## config.mk

```make
export PLATFORM = ihp-sg13g2
export DESIGN_NAME = median_delay_line
export DESIGN_NICKNAME = d
export VERILOG_FILES = /design/src/rtl/median_pkg.sv /design/src/rtl/median_delay_ram.sv /design/src/rtl/median_delay_line.sv
export SDC_FILE = /design/constraint.sdc
export NUM_CORES = 1
export LEC_CHECK = 0
export BUFFER_PORTS_ARGS = -buffer_cell sg13g2_buf_2
export CORE_MARGIN = 22
export CORE_UTILIZATION = 45
export DETAILED_ROUTE_END_ITERATION = 12
export GPL_ROUTABILITY_DRIVEN = 0
export HOLD_SLACK_MARGIN = 0.02
export PLACE_DENSITY = 0.73
export SETUP_SLACK_MARGIN = 0.15
export SKIP_LAST_GASP = 1
export SYNTH_ARGS = -nofsm -noshare
export SYNTH_HDL_FRONTEND = slang
export SYNTH_SLANG_ARGS = --single-unit
```

## constraint.sdc

```tcl
create_clock -name clk -period 2 [get_ports clk]
set_input_delay 0.1 -clock clk [delete_from_list [all_inputs] [get_ports clk]]
set_output_delay 0.1 -clock clk [all_outputs]
set_load 0.1 [all_outputs]
```

## src/rtl/median_pkg.sv

```systemverilog
// Shared constants and width helpers for the median-filter datapath
// (delay line, window and sort blocks).
package median_pkg;

  localparam int MEDIAN_N     = 5;
  localparam int MEDIAN_DEPTH = 4;

  // Address width able to index `count` entries; never narrower than one bit.
  function automatic int width_of(input int count);
    return (count <= 1) ? 1 : $clog2(count);
  endfunction

endpackage

```

## src/rtl/median_delay_ram.sv

```systemverilog
// Single-clock storage for the delay line: asynchronous read, write on we,
// so a read and write to the same address in one cycle returns the old word.
module median_delay_ram
  import median_pkg::*;
#(
  parameter  int N     = MEDIAN_N,
  parameter  int WORDS = MEDIAN_DEPTH - 1,
  localparam int AW    = width_of(WORDS)
) (
  input  logic          clk,
  input  logic          we,
  input  logic [AW-1:0] addr,
  input  logic [N-1:0]  wdata,
  output logic [N-1:0]  rdata
);

  logic [N-1:0] r_mem [WORDS];

  assign rdata = r_mem[addr];

  // NOTE: storage deliberately has no reset so it can map onto LUT/block RAM.
  always_ff @(posedge clk) begin
    if (we) r_mem[addr] <= wdata;
  end

endmodule

```

## src/rtl/median_delay_line.sv

```systemverilog
// Clock-enabled delay line: q follows d by DEPTH accepted samples.
// Define MEDIAN_DELAY_LINE_CLR_EN to add the synchronous clr restart input.
module median_delay_line
  import median_pkg::*;
#(
  parameter  int N     = MEDIAN_N,
  parameter  int DEPTH = MEDIAN_DEPTH,
  localparam int CW    = $clog2(DEPTH + 1)
) (
  input  logic          clk,
  input  logic          rst,
`ifdef MEDIAN_DELAY_LINE_CLR_EN
  input  logic          clr,
`endif
  input  logic          ce,
  input  logic [N-1:0]  d,
  output logic [N-1:0]  q,
  output logic          q_valid,
  output logic [CW-1:0] fill
);

  logic          w_clr;
  logic [N-1:0]  r_q;
  logic          r_valid;
  logic [CW-1:0] r_fill;
  logic [CW-1:0] w_fill_nxt;

`ifdef MEDIAN_DELAY_LINE_CLR_EN
  assign w_clr = clr;
`else
  assign w_clr = 1'b0;
`endif

  // A clr that coincides with ce counts that sample as the first of the new run.
  always_comb begin
    // NOTE: default assignment first so no path leaves the signal unassigned (no latch).
    w_fill_nxt = r_fill;
    if (w_clr)
      w_fill_nxt = ce ? CW'(1) : '0;
    else if (ce && r_fill != CW'(DEPTH))
      w_fill_nxt = r_fill + 1'b1;
  end

  always_ff @(posedge clk) begin
    // NOTE: sequential state uses non-blocking assignments only.
    if (rst) begin
      r_fill  <= '0;
      r_valid <= 1'b0;
    end else begin
      r_fill  <= w_fill_nxt;
      r_valid <= (w_fill_nxt == CW'(DEPTH));
    end
  end

  generate
    if (DEPTH == 1) begin : g_reg
      always_ff @(posedge clk) begin
        if (rst)     r_q <= '0;
        else if (ce) r_q <= d;
      end
    end else begin : g_ram
      localparam int AW = width_of(DEPTH - 1);

      logic [AW-1:0] r_ptr;
      logic [AW-1:0] w_addr;
      logic [N-1:0]  w_rd;

      // A restart rewinds to slot 0 in the same cycle a sample may be written.
      assign w_addr = w_clr ? '0 : r_ptr;

      median_delay_ram #(
        .N     (N),
        .WORDS (DEPTH - 1)
      ) u_ram (
        .clk   (clk),
        .we    (ce),
        .addr  (w_addr),
        .wdata (d),
        .rdata (w_rd)
      );

      always_ff @(posedge clk) begin
        if (rst) begin
          r_ptr <= '0;
          r_q   <= '0;
        end else begin
          if (ce)
            r_ptr <= (w_addr == AW'(DEPTH - 2)) ? '0 : w_addr + 1'b1;
          else if (w_clr)
            r_ptr <= '0;
          // The oldest buffered sample leaves the RAM as the new one replaces it.
          if (ce && !w_clr)
            r_q <= w_rd;
        end
      end
    end
  endgenerate

  assign q       = r_q;
  assign q_valid = r_valid;
  assign fill    = r_fill;

endmodule

```

==> summary.txt, run 1 <==
Run status
  – Status: complete, no violations

Yosys
  – Cell count after synthesis: 97
  – Synth area leaders: dfrbpq_1 60%, mux2_1 15%, o21ai_1 4.7%
  – Synth Flop Type: dfrbpq_1
  – #FFs+latches synth: 26
  – Distinct cells, synth: 25
  – Most frequent cell after synthesis: dfrbpq_1
  – Seq/Total Area, Yosys: 60.2%
  – List of most frequent post-synthesis cells: 26 x dfrbpq_1, 18 x mux2_1, 11 x o21ai_1, 5 x a21oi_1, 5 x nor2_1
  – Area share of the largest cell type after synthesis: 60.2%
  – Largest area contributor in the netlist: dfrbpq_1
  – Synth Cell Area: 0.00212 sq mm
  – Mean Syn Cell Area: 21.8 sq um
  – Syn. warnings: 1

Floorplanning
  – Initial Utilization: 48.3%
  – Die Y: 113 um
  – Die X-Extent: 113 um
  – # rows: 17
  – Core ar.: 0.00438 sq mm
  – Tap Cells: 0
  – DIE AREA: 0.0127 sq mm
  – IO Count: 17

Power and ir drop
  – Worst vdd ir: 3710 uV
  – Comb pwr share: 14.0%
  – Switching pwr: 0.000234 W
  – LEAKAGE: 132 nW
  – Int Pwr: 0.000936 W
  – Pwr Density: 480 mW/mm^2
  – Seq pwr share: 72.4%
  – Clock power frac: 13.5%
  – Switching power share of the total: 20.0%

CTS
  – # hold bufs at CTS: 0
  – Clock insertion delay at the later pin of the skew report: 0.21 ns
  – Clock Tree Root: buf_2
  – H-tree depth: 2
  – Post-CTS Setup Repair Bufs: 0
  – Num CTS Buffers: 5
  – CTS tree: built
  – Clk buf depth: 2
  – Clock transition at path regs: 0.08 ns
  – CTS-repair resized insts: 0
  – Clk sinks: 26

Global routing
  – Total GRT Usage: 3.98%
  – Largest net degree at the start of global routing: 9
  – First-pass GRT wire length: 5.34 mm
  – Antenna violations before repair: 0
  – Grt ovf: 0
  – Vias in the first global route: 844

Route
  – Final antenna-violating net count: 0
  – Iter 0 DRT Violations: 39
  – Final WL: 3.37 mm
  – DRC: 0
  – Pre-Repair DR Iteration Count: 4
  – Vias per inst: 5.49
  – Vias: 779
  – Routed len/inst: 23.7 um

Timing
  – RSZ-0062 raised after global routing: no
  – WHS: 0.0624 ns
  – Slew HR: 84.0%
  – Final setup vio count: 0
  – Slew Limit Fails: 0
  – Post-layout min period: 1.01 ns
  – Max-fanout violation count: 0
  – Final hold viol count: 0
  – Setup TNS: 0 ns
  – Layout Skew: 0.0130 ns
  – Fin crit share: 50.4%
  – Least-Margin Pin Slew: 0.401 ns
  – Max Fclk: 992 MHz

Cells and area
  – Area growth, synth to finish: 15.1%
  – Final instance area: 0.00244 sq mm
  – Share of layout cells above drive strength 1: 16.9%
  – Post-layout nets: 150
  – Antenna fix cells: 0

Min path
  – Hold Crit Class: primary input to register
  – Hold path depth: 2

Setup path
  – R2R cell count: 2
  – Path type of the worst setup path: register to register
  – Worst EP required: 2.09 ns
  – FF-to-FF setup slack: 0.99 ns
  – WP data arrival: 1.09 ns
  – Worst r2r src: g_ram.r_ptr[0]
  – Worst Setup End Kind: register
  – CP startpoint: g_ram.r_ptr[0]
  – Critical Path End: g_ram.u_ram.r_mem[1][2]
  – Max Fanout on Critical Path: 7
  – Reg2reg end: g_ram.u_ram.r_mem[1][2]
  – Critical path launch point type: register

Place
  – Post-DP Area: 0.00238 sq mm
  – Port bufs: 16
  – Post-DP HPWL: 2.61 mm

Job
  – Total of max-cap violations: 0
-- state kept, by name, indices dropped and copies added (netlist names) --
| register | count |
|---|---|
| g_ram.u_ram.r_mem | 15 |
| q_valid | 1 |
| g_ram.r_ptr | 2 |
| q | 5 |
| fill | 3 |
-- power groups by stage --
stage | combinational (W) | clock [W] | sequential [W]
after global routing | 0.000178 | 0.000181 | 0.000852
after global placement | 0.000160 | 0 | 0.000861
after CTS | 0.000165 | 0.000166 | 0.000848
final | 0.000164 | 0.000158 | 0.000848
after floorplan | 0.0000923 | 0 | 0.000898
after detailed placement | 0.000164 | 0 | 0.000863
-- worst max-delay path: stages, from the launching register on --
cell,delay (ns)
dfrbpq_1,0.29
nand3_1,0.39
mux2_1,0.21
-- per-layer routing --
layer	global-route usage [%]	vias to the layer above	part of all wire, %	wire [um]
Metal2	10.7	350	59	1980
Metal5	0	-	0	0
Metal1	-	421	-	-
Metal3	5.82	8	40	1360
Metal4	0	0	0.80	27
-- how the worst min path moves through the flow --
stage | from | endpoint
CTS | rst | fill[2]
floorplan | d[0] | g_ram.u_ram.r_mem[0][0]
finish | rst | fill[2]
global placement | rst | fill[2]
detailed placement | q[0] | q[0]
global route | rst | fill[2]
-- kinds of logic (layout without fill, tap and decap cells) --
group	count (synthesis)	in the layout	synth area share, %
compound gates	18	18	8.23
buf+inv	9	29	4.80
xor+xnor	1	1	0.686
flops	26	26	60.2
other cells	1	26	0.343
simple gates	24	24	10.4
mux	18	18	15.4
-- metrics by stage --
step	cells	power (W)	setup slack [ns]	util, %
5_1_grt	142	0.00121	0.924	55.6
3_3_place_gp	135	0.00102	1.07	54.3
6_report	142	0.00117	0.992	55.6
3_5_place_dp	135	0.00103	1.04	54.3
4_1_cts	142	0.00118	1.00	55.6
2_1_floorplan	122	0.000990	1.01	-
-- area by class of cell --
class	count	area (sq um)
Sequential cell	26	1270
Inverter	4	23.6
Clock inverter	2	10.9
Timing Repair Buffer	18	160
Clock buffer	5	45.4
Tie cell	26	189
Multi-Input combinational cell	61	735
Fill cell	236	1940
-- cells in the final DEF (no fill, tap or decap) --
cell type and count:
or3_1 1, mux2_1 18, nor2b_1 3, a221oi_1 2
a21oi_1 5, nand4_1 2, and2_1 1, nor2b_2 1
dfrbpq_1 26, buf_2 21, o21ai_1 11, or2_1 1
nand2_2 1, nand3b_1 1, nand3_1 4, nor2_1 5
nand2b_1 1, xnor2_1 1, inv_1 5, buf_1 2
inv_2 1, nand2_1 3, tiehi 26
(Power assumes the default switching activity.)
==> run 2: changes to the inputs <==
--- a/config.mk
+++ b/config.mk
@@ -5,6 +5,7 @@
 export SDC_FILE = /design/constraint.sdc
 export NUM_CORES = 1
 export LEC_CHECK = 0
+export ABC_AREA = 1
 export BUFFER_PORTS_ARGS = -buffer_cell sg13g2_buf_2
 export CORE_MARGIN = 22
 export CORE_UTILIZATION = 45
==> constraint.sdc (replaced) <==
create_clock -name clk -period 1 [get_ports clk]
set_input_delay 0.05 -clock clk [delete_from_list [all_inputs] [get_ports clk]]
set_output_delay 0.05 -clock clk [all_outputs]
set_load 0.1 [all_outputs]
==> summary.txt, run 2 <==
Run status
  – Status: complete, no violations (unchanged)

Setup path
  – Max Fanout on Critical Path: 7 (unchanged)
  – Crit path cell chain: inv_4, nand3_1, buf_2, nor2b_1, nor2_1, a21oi_1 (was nand3_1, mux2_1)
  – Critical path's slowest cell: dfrbpq_2 (was nand3_1)
  – Worst EP required: 1.08 ns (was 2.09 ns)
  – CP startpoint: g_ram.r_ptr[1] (was g_ram.r_ptr[0])
  – Worst Setup End Kind: register (unchanged)
  – Path type of the worst setup path: register to register (unchanged)
  – Largest delay share family, worst path: flip-flops (was simple AND/OR/NAND/NOR gates)
  – Critical path launch point type: register (unchanged)
  – Reg2reg end: q[4] (was g_ram.u_ram.r_mem[1][2])
  – WP data arrival: 0.87 ns (was 1.09 ns)
  – Worst r2r src: g_ram.r_ptr[1] (was g_ram.r_ptr[0])
  – R2R cell count: 6 (was 2)
  – FF-to-FF setup slack: 0.21 ns (was 0.99 ns)
  – CP Buf/Inv Count: 2 (was 0)
  – CP peak stage delay: 0.24 ns (was 0.39 ns)

CTS
  – Clk buf depth: 2 (unchanged)
  – Clock transition at path regs: 0.07 ns (was 0.08 ns)
  – H-tree depth: 2 (unchanged)
  – Clk sinks: 26 (unchanged)
  – CTS tree: built (unchanged)
  – Clock Tree Root: buf_2 (unchanged)
  – Clock insertion delay at the later pin of the skew report: 0.21 ns (about the same)
  – Num CTS Buffers: 5 (unchanged)

Global routing
  – Grt ovf: 0 (unchanged)
  – Antenna violations before repair: 0 (unchanged)
  – Vias in the first global route: 933 (was 844)
  – Largest net degree at the start of global routing: 9 (unchanged)
  – Total GRT Usage: 4.08% (was 3.98%)
  – First-pass GRT wire length: 5.48 mm (was 5.34 mm)

Cells and area
  – Area growth, synth to finish: 18.3% (was 15.1%)
  – Final design utilization: 54.5% (was 55.6%)
  – Commonest cells after routing, fill and taps aside: 29 x nand2_1, 26 x tiehi, 24 x buf_2, 21 x dfrbpq_1, 18 x o21ai_1 (was 26 x dfrbpq_1, 26 x tiehi, 21 x buf_2, 18 x mux2_1, 11 x o21ai_1)
  – Biggest register: g_ram.u_ram.r_mem (unchanged)
  – Layout fillers: 276 (was 236)
  – Antenna fix cells: 0 (unchanged)
  – Post-layout nets: 190 (was 150)
  – Area of the multi-input gates: 693 sq um (was 735 sq um)
  – Max reg flops: 15 (unchanged)
  – Reg area: 0.00128 sq mm (was 0.00127 sq mm)
  – Most common cell after layout, fill and taps aside: nand2_1
  – Share of layout cells above drive strength 1: 17.6% (was 16.9%)

Power and ir drop
  – Seq pwr share: 73.0% (was 72.4%)
  – Switching power share of the total: 20.4% (was 20.0%)
  – Worst vdd ir: 5100 uV (was 3710 uV)
  – LEAKAGE: 142 nW (was 132 nW)
  – Int Pwr: 0.00182 W (was 0.000936 W)
  – Power Total: 0.00229 W (was 0.00117 W)
  – Switching pwr: 0.000467 W (was 0.000234 W)
  – Clock power frac: 13.7% (was 13.5%)
  – Comb pwr share: 13.3% (was 14.0%)
  – Pwr Density: 900 mW/mm^2 (was 480 mW/mm^2)

Route
  – DRT Metal2 WL: 1.97 mm (was 1.98 mm)
  – Pre-Repair DR Iteration Count: 4 (unchanged)
  – Vias per inst: 5.07 (was 5.49)
  – Vias: 923 (was 779)
  – Iter 0 DRT Violations: 66 (was 39)
  – Metal4 WL: 91 um (was 27 um)
  – Metal3 WL post-DR: 1.34 mm (was 1.36 mm)
  – DRC: 0 (unchanged)
  – Routed len/inst: 18.7 um (was 23.7 um)
  – Final WL: 3.41 mm (was 3.37 mm)
  – Final antenna-violating net count: 0 (unchanged)

Yosys
  – Synth Flop Type: dfrbpq_1 (unchanged)
  – List of most frequent post-synthesis cells: 29 x nand2_1, 26 x dfrbpq_1, 18 x o21ai_1, 11 x inv_1, 8 x a21oi_1 (was 26 x dfrbpq_1, 18 x mux2_1, 11 x o21ai_1, 5 x a21oi_1, 5 x nor2_1)
  – Synth area leaders: dfrbpq_1 59%, nand2_1 9.8%, o21ai_1 7.6% (was dfrbpq_1 60%, mux2_1 15%, o21ai_1 4.7%)
  – Distinct cells, synth: 20 (was 25)
  – Syn. warnings: 1 (unchanged)
  – Synth Cell Area: 0.00215 sq mm (was 0.00212 sq mm)
  – Seq/Total Area, Yosys: 59.2% (was 60.2%)
  – Mean Syn Cell Area: 17.1 sq um (was 21.8 sq um)
  – Area share of the largest cell type after synthesis: 59.2% (was 60.2%)
  – Cell count after synthesis: 126 (was 97)
  – Largest area contributor in the netlist: dfrbpq_1 (unchanged)
  – Most frequent cell after synthesis: nand2_1 (was dfrbpq_1)
  – #FFs+latches synth: 26 (unchanged)

Timing
  – Final hold viol count: 0 (unchanged)
  – Fin crit share: 78.5% (was 50.4%)
  – Max Fclk: 1270 MHz (was 992 MHz)
  – Slew Limit Fails: 0 (unchanged)
  – Max-fanout violation count: 0 (unchanged)
  – Slew HR: 91.3% (was 84.0%)
  – RSZ-0062 raised after global routing: yes (was no)
  – WHS: 0.0532 ns (was 0.0624 ns)
  – Least-Margin Pin Slew: 0.218 ns (was 0.401 ns)
  – Layout Skew: 0.00469 ns (was 0.0130 ns)
  – Post-layout min period: 0.785 ns (was 1.01 ns)
  – Final setup vio count: 0 (unchanged)
  – Setup TNS: 0 ns (unchanged)

Place
  – Port bufs: 16 (unchanged)
  – Post-DP HPWL: 2.63 mm (was 2.61 mm)

Min path
  – Hold path depth: 3 (was 2)
  – Hold Crit Class: primary input to register (unchanged)
  – Min-Delay Endpoint: g_ram.u_ram.r_mem[0][4] (was fill[2])
  – Hold Path Origin: d[4] (was rst)

Floorplanning
  – Die X-Extent: 113 um (about the same)
  – Initial Utilization: 46.1% (was 48.3%)
  – Tap Cells: 0 (unchanged)
  – IO Count: 17 (unchanged)
  – DIE AREA: 0.0128 sq mm (was 0.0127 sq mm)
  – Die Y: 113 um (about the same)
  – # rows: 18 (was 17)
  – Core ar.: 0.00467 sq mm (was 0.00438 sq mm)

Job
  – Total of max-cap violations: 0 (unchanged)
run 2: cell types whose count changed in the layout (fill, tap and decap cells not counted), sizes merged, moves of 7 or more:
cell   previous run  this run
mux2             18         0
inv               6        14
nand2             4        30
o21ai            11        18
buf              23        33
run 2: logic make-up (layout without fill, tap and decap cells):
family	Yosys count	count (layout)	share of synthesized area (%)
simple gates	53	53	19.7
buf+inv	17	48	8.26
compound gates	29	29	12.5
other cells	1	26	0.337
flops	26	26	59.2
run 2: tightest hold or removal path, stage by stage:
cell and delay (ns):
buf_2 0.06, inv_1 0.06, o21ai_1 0.07
run 2: worst max path at each step:
stage                                    to  slack [ns]  cells after the start
finish                                 q[4]        0.21                      6
global route                           q[3]        0.14                      6
CTS                 g_ram.u_ram.r_mem[0][0]        0.17                      4
detailed placement  g_ram.u_ram.r_mem[0][0]        0.11                      4
global placement                       q[4]        0.18                      6
floorplan                              q[3]        0.19                      4
run 2: metal layers:
layer / share of wire [%] / vias to the layer above / track usage [%]
Metal1: - / 517 / -
Metal4: 2.7 / 0 / 0
Metal5: 0 / - / 0
Metal2: 58 / 387 / 11.1
Metal3: 39 / 19 / 5.92
run 2: layout make-up:
class | count | area share [%]
Inverter | 12 | 2.78
Tie cell | 26 | 7.41
Timing Repair Buffer | 29 | 9.98
Clock buffer | 5 | 1.78
Clock inverter | 2 | 0.428
Multi-Input combinational cell | 82 | 27.2
Sequential cell | 26 | 50.4
run 2: power groups by stage:
| stage | clock [W] | sequential, W | combinational [W] |
|---|---|---|---|
| after global placement | 0 | 0.00170 | 0.000282 |
| final | 0.000315 | 0.00167 | 0.000304 |
| after global routing | 0.000370 | 0.00168 | 0.000334 |
| after CTS | 0.000325 | 0.00167 | 0.000296 |
| after detailed placement | 0 | 0.00170 | 0.000291 |
| after floorplan | 0 | 0.00176 | 0.000163 |
run 2: per-stage QoR:
stage	area (sq um)	worst slack, ns	instances
after detailed placement	2430	0.114	169
final	2550	0.215	182
after CTS	2510	0.166	177
after floorplan	2340	0.189	151
after global routing	2550	0.140	182
after global placement	2430	0.185	169
run 2: repair_timing:
item	4_1_cts	5_1_grt
endpoints found under the hold margin	6	0
setup endpoints to repair	6	4
pin swaps	0	2
gates resized for setup	2	2
hold buffers	1	0
cloned	0	0
setup buffers	0	5
